--- config.mk ---
export PLATFORM = ihp-sg13g2
export DESIGN_NAME = if_fetch_stage
export DESIGN_NICKNAME = d
export VERILOG_FILES = /design/src/rtl/mips_pipe_pkg.sv /design/src/rtl/if_id_reg.sv /design/src/rtl/if_fetch_stage.sv
export SDC_FILE = /design/constraint.sdc
export NUM_CORES = 1
export LEC_CHECK = 0
export ABC_AREA = 1
export BUFFER_PORTS_ARGS = -buffer_cell sg13g2_buf_2
export CORE_ASPECT_RATIO = 0.5
export CORE_MARGIN = 25
export CORE_UTILIZATION = 60
export CTS_BUF_LIST = sg13g2_buf_4 sg13g2_buf_8
export CTS_CLUSTER_DIAMETER = 40
export DETAILED_ROUTE_END_ITERATION = 8
export GPL_ROUTABILITY_DRIVEN = 1
export HOLD_SLACK_MARGIN = 0.1
export PLACE_DENSITY = 0.9
export SETUP_SLACK_MARGIN = 0.1
export SYNTH_ARGS = -nofsm -noshare
export SYNTH_HDL_FRONTEND = slang
export SYNTH_HIERARCHICAL = 1
export SYNTH_SLANG_ARGS = --single-unit
export TNS_END_PERCENT = 30
--- constraint.sdc ---
create_clock -name clk -period 3.2 [get_ports clk]
set_input_delay 0 -clock clk [delete_from_list [all_inputs] [get_ports clk]]
set_output_delay 0 -clock clk [all_outputs]
set_load 0.01 [all_outputs]
--- src/rtl/mips_pipe_pkg.sv ---
// -----------------------------------------------------------------------------
// mips_pipe_pkg
// Shared definitions for the MIPS-style pipeline front end: the fetch FSM
// state type, the bubble encoding, the default reset PC, the rs/rt field
// positions and small PC arithmetic helpers.
// -----------------------------------------------------------------------------
package mips_pipe_pkg;

    // Fetch FSM: issuing a request, waiting for its data, or holding a word
    // that arrived while the pipeline was stalled.
    typedef enum logic [1:0] {
        FETCH = 2'd0,
        WAIT  = 2'd1,
        HOLD  = 2'd2
    } fetch_state_t;

    localparam logic [31:0] NOP_INSTR        = 32'h0000_0000;
    localparam logic [31:0] DEFAULT_RESET_PC = 32'h0000_3000;

    // Register-specifier field positions inside an instruction word
    localparam int RS_HI = 32'sd25;
    localparam int RS_LO = 32'sd21;
    localparam int RT_HI = 32'sd20;
    localparam int RT_LO = 32'sd16;

    // Sequential PC; wraps modulo 2^32 so 32'hFFFF_FFFC steps to 0
    function automatic logic [31:0] pc_plus4(input logic [31:0] pc);
        return pc + 32'd4;
    endfunction

    // Force a byte address onto a word boundary
    function automatic logic [31:0] word_align(input logic [31:0] addr);
        return {addr[31:2], 2'b00};
    endfunction

endpackage

--- src/rtl/if_id_reg.sv ---
// -----------------------------------------------------------------------------
// if_id_reg
// IF/ID pipeline register: PC, PC+4, instruction word and valid flag.
// Priority: flush > load > write (bubble) > hold.
//
// Ports:
//   clk, rst_n     clock, asynchronous active-low reset (clears to bubble)
//   i_flush        replace contents with a bubble (wins over everything)
//   i_load         capture i_pc / i_pc_plus4 / i_instr as a valid entry
//   i_write        register may change; without i_load this inserts a bubble
//   i_pc, i_pc_plus4, i_instr   entry being loaded
//   o_pc, o_pc_plus4, o_instr, o_valid   registered contents
// -----------------------------------------------------------------------------
module if_id_reg
    import mips_pipe_pkg::*;
(
    input  logic        clk,
    input  logic        rst_n,
    input  logic        i_flush,
    input  logic        i_load,
    input  logic        i_write,
    input  logic [31:0] i_pc,
    input  logic [31:0] i_pc_plus4,
    input  logic [31:0] i_instr,
    output logic [31:0] o_pc,
    output logic [31:0] o_pc_plus4,
    output logic [31:0] o_instr,
    output logic        o_valid
);

    logic [31:0] r_pc;
    logic [31:0] r_pc_plus4;
    logic [31:0] r_instr;
    logic        r_valid;

    // Pipeline register update with flush/load/bubble/hold priority
    always_ff @(posedge clk or negedge rst_n) begin
        if (!rst_n) begin
            r_pc       <= 32'h0000_0000;
            r_pc_plus4 <= 32'h0000_0000;
            r_instr    <= NOP_INSTR;
            r_valid    <= 1'b0;
        end else if (i_flush) begin
            r_pc       <= 32'h0000_0000;
            r_pc_plus4 <= 32'h0000_0000;
            r_instr    <= NOP_INSTR;
            r_valid    <= 1'b0;
        end else if (i_load) begin
            r_pc       <= i_pc;
            r_pc_plus4 <= i_pc_plus4;
            r_instr    <= i_instr;
            r_valid    <= 1'b1;
        end else if (i_write) begin
            r_pc       <= 32'h0000_0000;
            r_pc_plus4 <= 32'h0000_0000;
            r_instr    <= NOP_INSTR;
            r_valid    <= 1'b0;
        end
    end

    assign o_pc       = r_pc;
    assign o_pc_plus4 = r_pc_plus4;
    assign o_instr    = r_instr;
    assign o_valid    = r_valid;

endmodule

--- src/rtl/if_fetch_stage.sv ---
// -----------------------------------------------------------------------------
// if_fetch_stage
// Instruction fetch stage and IF/ID register. Owns the PC, issues at most one
// outstanding instruction-memory read, honours PCWrite/IF_Write stalls and
// redirects on a taken branch resolved in ID.
//
// Ports:
//   clk, rst_n        clock, asynchronous active-low reset
//   PCWrite           PC may advance or redirect this cycle
//   IF_Write          IF/ID register may change this cycle
//   br_taken          branch taken in ID (only acted on with PCWrite)
//   br_target         branch destination, bits [1:0] ignored
//   imem_req          fetch request valid (registered, high in FETCH)
//   imem_addr         fetch address (the PC, always word aligned)
//   imem_ready        memory accepts the request this cycle
//   imem_rvalid       read data valid (ignored outside WAIT)
//   imem_rdata        instruction word
//   pc_ID, pc_plus4_ID, instr_ID, valid_ID   IF/ID contents
//   rs_IF, rt_IF      rs/rt fields of instr_ID for the hazard unit
// -----------------------------------------------------------------------------
module if_fetch_stage
    import mips_pipe_pkg::*;
#(
    parameter logic [31:0] RESET_PC = DEFAULT_RESET_PC,
    parameter int          PC_W     = 32
) (
    input  logic            clk,
    input  logic            rst_n,
    input  logic            PCWrite,
    input  logic            IF_Write,
    input  logic            br_taken,
    input  logic [PC_W-1:0] br_target,
    output logic            imem_req,
    output logic [PC_W-1:0] imem_addr,
    input  logic            imem_ready,
    input  logic            imem_rvalid,
    input  logic [31:0]     imem_rdata,
    output logic [PC_W-1:0] pc_ID,
    output logic [PC_W-1:0] pc_plus4_ID,
    output logic [31:0]     instr_ID,
    output logic            valid_ID,
    output logic [4:0]      rs_IF,
    output logic [4:0]      rt_IF
);

    fetch_state_t r_state;
    logic [31:0]  r_pc;
    logic         r_drop;   // the in-flight word belongs to a squashed path
    logic [31:0]  r_skid;   // word that arrived while the pipe was stalled
    logic         r_req;

    logic         w_redirect;
    logic         w_advance;
    logic [31:0]  w_target;
    logic [31:0]  w_pc_plus4;
    logic         w_load;
    logic [31:0]  w_load_instr;
    logic         w_unused_br_lsb;

    assign w_redirect      = br_taken & PCWrite;
    assign w_advance       = PCWrite & IF_Write;
    assign w_target        = word_align(br_target);
    assign w_pc_plus4      = pc_plus4(r_pc);
    assign w_unused_br_lsb = &{1'b0, br_target[1:0]};

    // Decide whether a fetched word enters IF/ID this cycle and which one
    always_comb begin
        w_load       = 1'b0;
        w_load_instr = imem_rdata;
        case (r_state)
            FETCH: begin
                w_load       = 1'b0;
                w_load_instr = imem_rdata;
            end
            WAIT: begin
                w_load       = imem_rvalid & ~r_drop & w_advance & ~w_redirect;
                w_load_instr = imem_rdata;
            end
            HOLD: begin
                w_load       = w_advance & ~w_redirect;
                w_load_instr = r_skid;
            end
            default: begin
                w_load       = 1'b0;
                w_load_instr = imem_rdata;
            end
        endcase
    end

    // Fetch FSM, PC, drop flag, skid buffer and registered request
    always_ff @(posedge clk or negedge rst_n) begin
        if (!rst_n) begin
            r_state <= FETCH;
            r_pc    <= RESET_PC;
            r_drop  <= 1'b0;
            r_skid  <= NOP_INSTR;
            r_req   <= 1'b1;
        end else begin
            case (r_state)
                FETCH: begin
                    if (w_redirect) begin
                        r_pc <= w_target;
                        // An accepted request carries the old PC: its data must be dropped
                        if (imem_ready) begin
                            r_drop  <= 1'b1;
                            r_state <= WAIT;
                            r_req   <= 1'b0;
                        end
                    end else if (imem_ready) begin
                        r_state <= WAIT;
                        r_req   <= 1'b0;
                    end
                end
                WAIT: begin
                    if (imem_rvalid) begin
                        r_drop <= 1'b0;
                        if (w_redirect) begin
                            r_pc <= w_target;
                        end else if (!r_drop && w_advance) begin
                            r_pc <= w_pc_plus4;
                        end
                        if (r_drop || w_redirect || w_advance) begin
                            r_state <= FETCH;
                            r_req   <= 1'b1;
                        end else begin
                            r_skid  <= imem_rdata;
                            r_state <= HOLD;
                        end
                    end else if (w_redirect) begin
                        r_pc   <= w_target;
                        r_drop <= 1'b1;
                    end
                end
                HOLD: begin
                    if (w_redirect) begin
                        r_pc    <= w_target;
                        r_skid  <= NOP_INSTR;
                        r_state <= FETCH;
                        r_req   <= 1'b1;
                    end else if (w_advance) begin
                        r_pc    <= w_pc_plus4;
                        r_state <= FETCH;
                        r_req   <= 1'b1;
                    end
                end
                default: begin
                    r_state <= FETCH;
                    r_drop  <= 1'b0;
                    r_req   <= 1'b1;
                end
            endcase
        end
    end

    if_id_reg u_if_id_reg (
        .clk        (clk),
        .rst_n      (rst_n),
        .i_flush    (w_redirect),
        .i_load     (w_load),
        .i_write    (IF_Write),
        .i_pc       (r_pc),
        .i_pc_plus4 (w_pc_plus4),
        .i_instr    (w_load_instr),
        .o_pc       (pc_ID),
        .o_pc_plus4 (pc_plus4_ID),
        .o_instr    (instr_ID),
        .o_valid    (valid_ID)
    );

    assign imem_req  = r_req;
    assign imem_addr = r_pc;
    assign rs_IF     = instr_ID[RS_HI:RS_LO];
    assign rt_IF     = instr_ID[RT_HI:RT_LO];

endmodule

==> run summary <==
• Critical Path Start: imem_addr[2]
• Mapped Area: 0.0144 mm2
• row cnt: 28
• clock transition at the register clock pins on the worst setup and hold paths after CTS: 0.03 ns
• overall overflow remaining after global route: 0
• HPWL reported at the end of detailed placement: 27.2 mm
• count of buffering cells on the critical path with inverters included: 1
• DRC violation count after routing: 0
• Clock Skew: 0.0126 ns
• number of max-capacitance violations reported: 0
• tightest slew margin relative to the limit: 84.3%
• wl on Metal2: 21.3 mm
• x dimension of the die: 269 um
• antenna-violating nets left: 0
• average cell area after synthesis: 15.6 um2
• transition time at the pin with the least slew margin: 0.395 ns
• critical path startpoint category: flip-flop
• antenna diode instance count: 0
• dominant cell by count in the synthesized netlist: nand2_1
• Syn Nets: 999
• uppermost signal routing layer after detailed routing: Metal5
• Hold Violations, Final: 0
• sum of negative setup slack: 0 ns
• Crit path top cell by count: nor3_2
• number of warning messages in the yosys log: 4
• clock sink total: 165
• violated checks: fanout limit
• Final Routed Wirelength: 39.4 mm
• most instantiated flip-flop cell in the synthesis netlist: dfrbpq_1
• number of distinct library cell variants in the gate-level netlist after synthesis: 29
• largest family of logic cells by synthesized area: simple AND/OR/NAND/NOR gates
• flip-flop and latch area: 0.00808 mm2
• post-CTS resize count: 0
• input/output buffers: 208
• Slew Limit Fails: 0
• number of max-fanout violations in the final report: 1
• Pwr Total: 7.19 mW
• layout cell share with drive strength beyond 1: 20.8%
• timing-limited maximum frequency: 348 MHz
• pwr/cell area: 384 mW/mm2
• total leakage power: 437 nW
• flip-flop and latch count after synthesis: 165
• Hold Startpoint: imem_ready
• Longest Clk Path Bufs: 3
• Via density: 6.46
• routed length on Metal3: 13.8 mm
• critical path's top delay family: simple AND/OR/NAND/NOR gates
• instance count of the mapped netlist: 928
• Yosys top cell area share: 56.0%
• Critical Path End Type: flip-flop
• area share of and/or/nand/nor cells after synthesis: 25.7%
• via count of the first global-routing pass: 7,914
• biggest cell delay along the critical path: 0.29 ns
• unrepaired setup endpoints after global routing: no
• Hold Slack: 0.121 ns
• starting density of the core: 62.4%
• critical path's slowest cell: nand4_1
• # setup viols final: 0
• synthesis-to-finish area growth: 29.7%
• cell type contributing the most total cell area after synthesis: dfrbpq_1
• Tapcells: 0
• latest clock arrival within the worst-skew pair: 0.31 ns
• TritonCTS clock tree: built
• Filler Cells Inserted: 867
• outcome: finished, violations left
• proportion of synthesized area in mux cells: 0%
• peak supply drop: 13.0 mV
• min cycle time layout: 2.87 ns
• largest net degree at the start of global routing: 17
• net count of the finished layout: 1,366
• H-tree depth reported by CTS: 5
• critical path cell sequence: nand3_1 > nor3_2 > nand4_1 > nor3_2 > nand4_1 > buf_4 > nor3_2 > nand4_1 > nor3_2 > xnor2_1 > nand2_1 > a22oi_1
• Die ar.: 0.0430 mm2
• number of primary I/O pins: 211
• total track usage: 11.7%
• clock buffers created by TritonCTS: 49
• Critical Path RT: 3.35 ns
• drt pass-1 iters: 5
• vias after detailed routing: 8,387
• number of antenna violations at the first check in global routing: 0
• part of the Yosys area used for sequential elements: 56.0%
• cell chosen for the clock root: buf_8
• highest fanout seen on the critical path: 7
• endpoint arrival time on the critical path: 3.02 ns
• top post-synthesis cells by area: dfrbpq_1 56%, nand2_1 15%, nand3_1 7.2%
• routed length on Metal4: 4.27 mm
• HP Class: input port to flip-flop
• global-route wire length before repair: 59.2 mm
• DR iter-0 viols: 925
• Reg2Reg Launch Point: imem_addr[2]
• most numerous cell types in the synthesized netlist: 301 x nand2_1, 165 x dfrbpq_1, 114 x nand3_1
• compound-gate portion of the synthesized area: 8.92%
• height of the die: 160 um
• fraction of synthesized cell area in xor and xnor cells: 1.71%
• Core Box Area: 0.0232 mm2
• type of the worst setup path: flip-flop to flip-flop
• footprint of the multi-input gates: 0.00525 mm2
• average routed wire per standard cell: 30.3 um
• last weighted congestion value of the routability-driven placer: 0.535
• ratio of final minimum period to clock period: 89.7%
-- routing by layer --
metal,global-route usage (%),vias to the layer above
Metal5,0,-
Metal4,1.62,7
Metal3,14.6,559
Metal2,32.8,3935
Metal1,-,3886
-- cell families after synthesis --
family / count (synthesis)
compound gates: 136
xor+xnor: 17
simple gates: 468
flops: 165
buf+inv: 142
-- final timing paths --
path / to / slack [ns] / depth (start not counted)
min reg2reg: r_skid[29] / 0.29 / 2
max in group asynchronous: u_if_id_reg/o_instr[23] / 1.85 / 6
max reg2reg: imem_addr[27] / 0.33 / 12
min in group asynchronous: r_skid[11] / 0.31 / 2
min: imem_req / 0.12 / 6
max: imem_addr[27] / 0.33 / 12
-- where the power goes --
group	switching, mW	internal, mW
Clock	0.658	1.13
Sequential	0.266	3.46
Combinational	1.05	0.621
Total	1.98	5.21
-- per-stage QoR --
stage / worst slack (ns) / util, % / cells / cell area, um2
floorplan: 1.00 / - / 928 / 14400
global placement: 0.678 / 70.8 / 1173 / 16400
detailed placement: 0.467 / 70.8 / 1173 / 16400
CTS: 0.416 / 80.8 / 1297 / 18700
global route: 0.158 / 80.9 / 1298 / 18700
finish: 0.329 / 80.9 / 1298 / 18700
-- placed cells by master, fill, tap and decap left out, types with 2 or more instances in the layout --
cell / synthesis / final
buf_1: 43 / 106
nor3_2: 4 / 4
inv_1: 69 / 74
dfrbpq_1: 165 / 165
a21oi_1: 37 / 37
nand4_1: 7 / 7
inv_2: 3 / 3
dlygate4sd3_1: 0 / 70
xnor2_1: 16 / 16
buf_2: 14 / 208
nor2_1: 21 / 21
o21ai_1: 73 / 73
and2_1: 3 / 3
nand3_1: 114 / 114
nor3_1: 4 / 4
a22oi_1: 23 / 23
buf_8: 10 / 49
nor2b_1: 8 / 8
nand2b_1: 2 / 2
nand2_1: 301 / 301
-- registers in the layout, summed over array words and instances (netlist names) --
register	count
imem_addr	32
imem_req	1
r_drop	1
r_skid	32
r_state	2
u_if_id_reg/o_instr	32
u_if_id_reg/o_pc	32
u_if_id_reg/o_pc_plus4	32
u_if_id_reg/o_valid	1
-- tightest hold or removal path, delay by kind of cell --
kind / cells / cell delay [ns]
simple gates: 4 / 0.26
buf+inv: 1 / 0.06
compound gates: 1 / 0.06
-- repair_timing --
action                                  in CTS  in global routing
endpoints found under the setup margin       0                  6
hold buffers                                70                  0
setup buffers                                0                  1
hold endpoints to repair                   106                  0
-- area by class of cell --
cell class / count / area share (%)
multi-input combinational: 621 / 28.0
sequential: 165 / 43.1
inverter: 73 / 2.18
clock inverter: 5 / 0.145
clock buffer: 49 / 6.17
timing repair buffer: 385 / 20.4
Power figures use the tool's default switching activity.
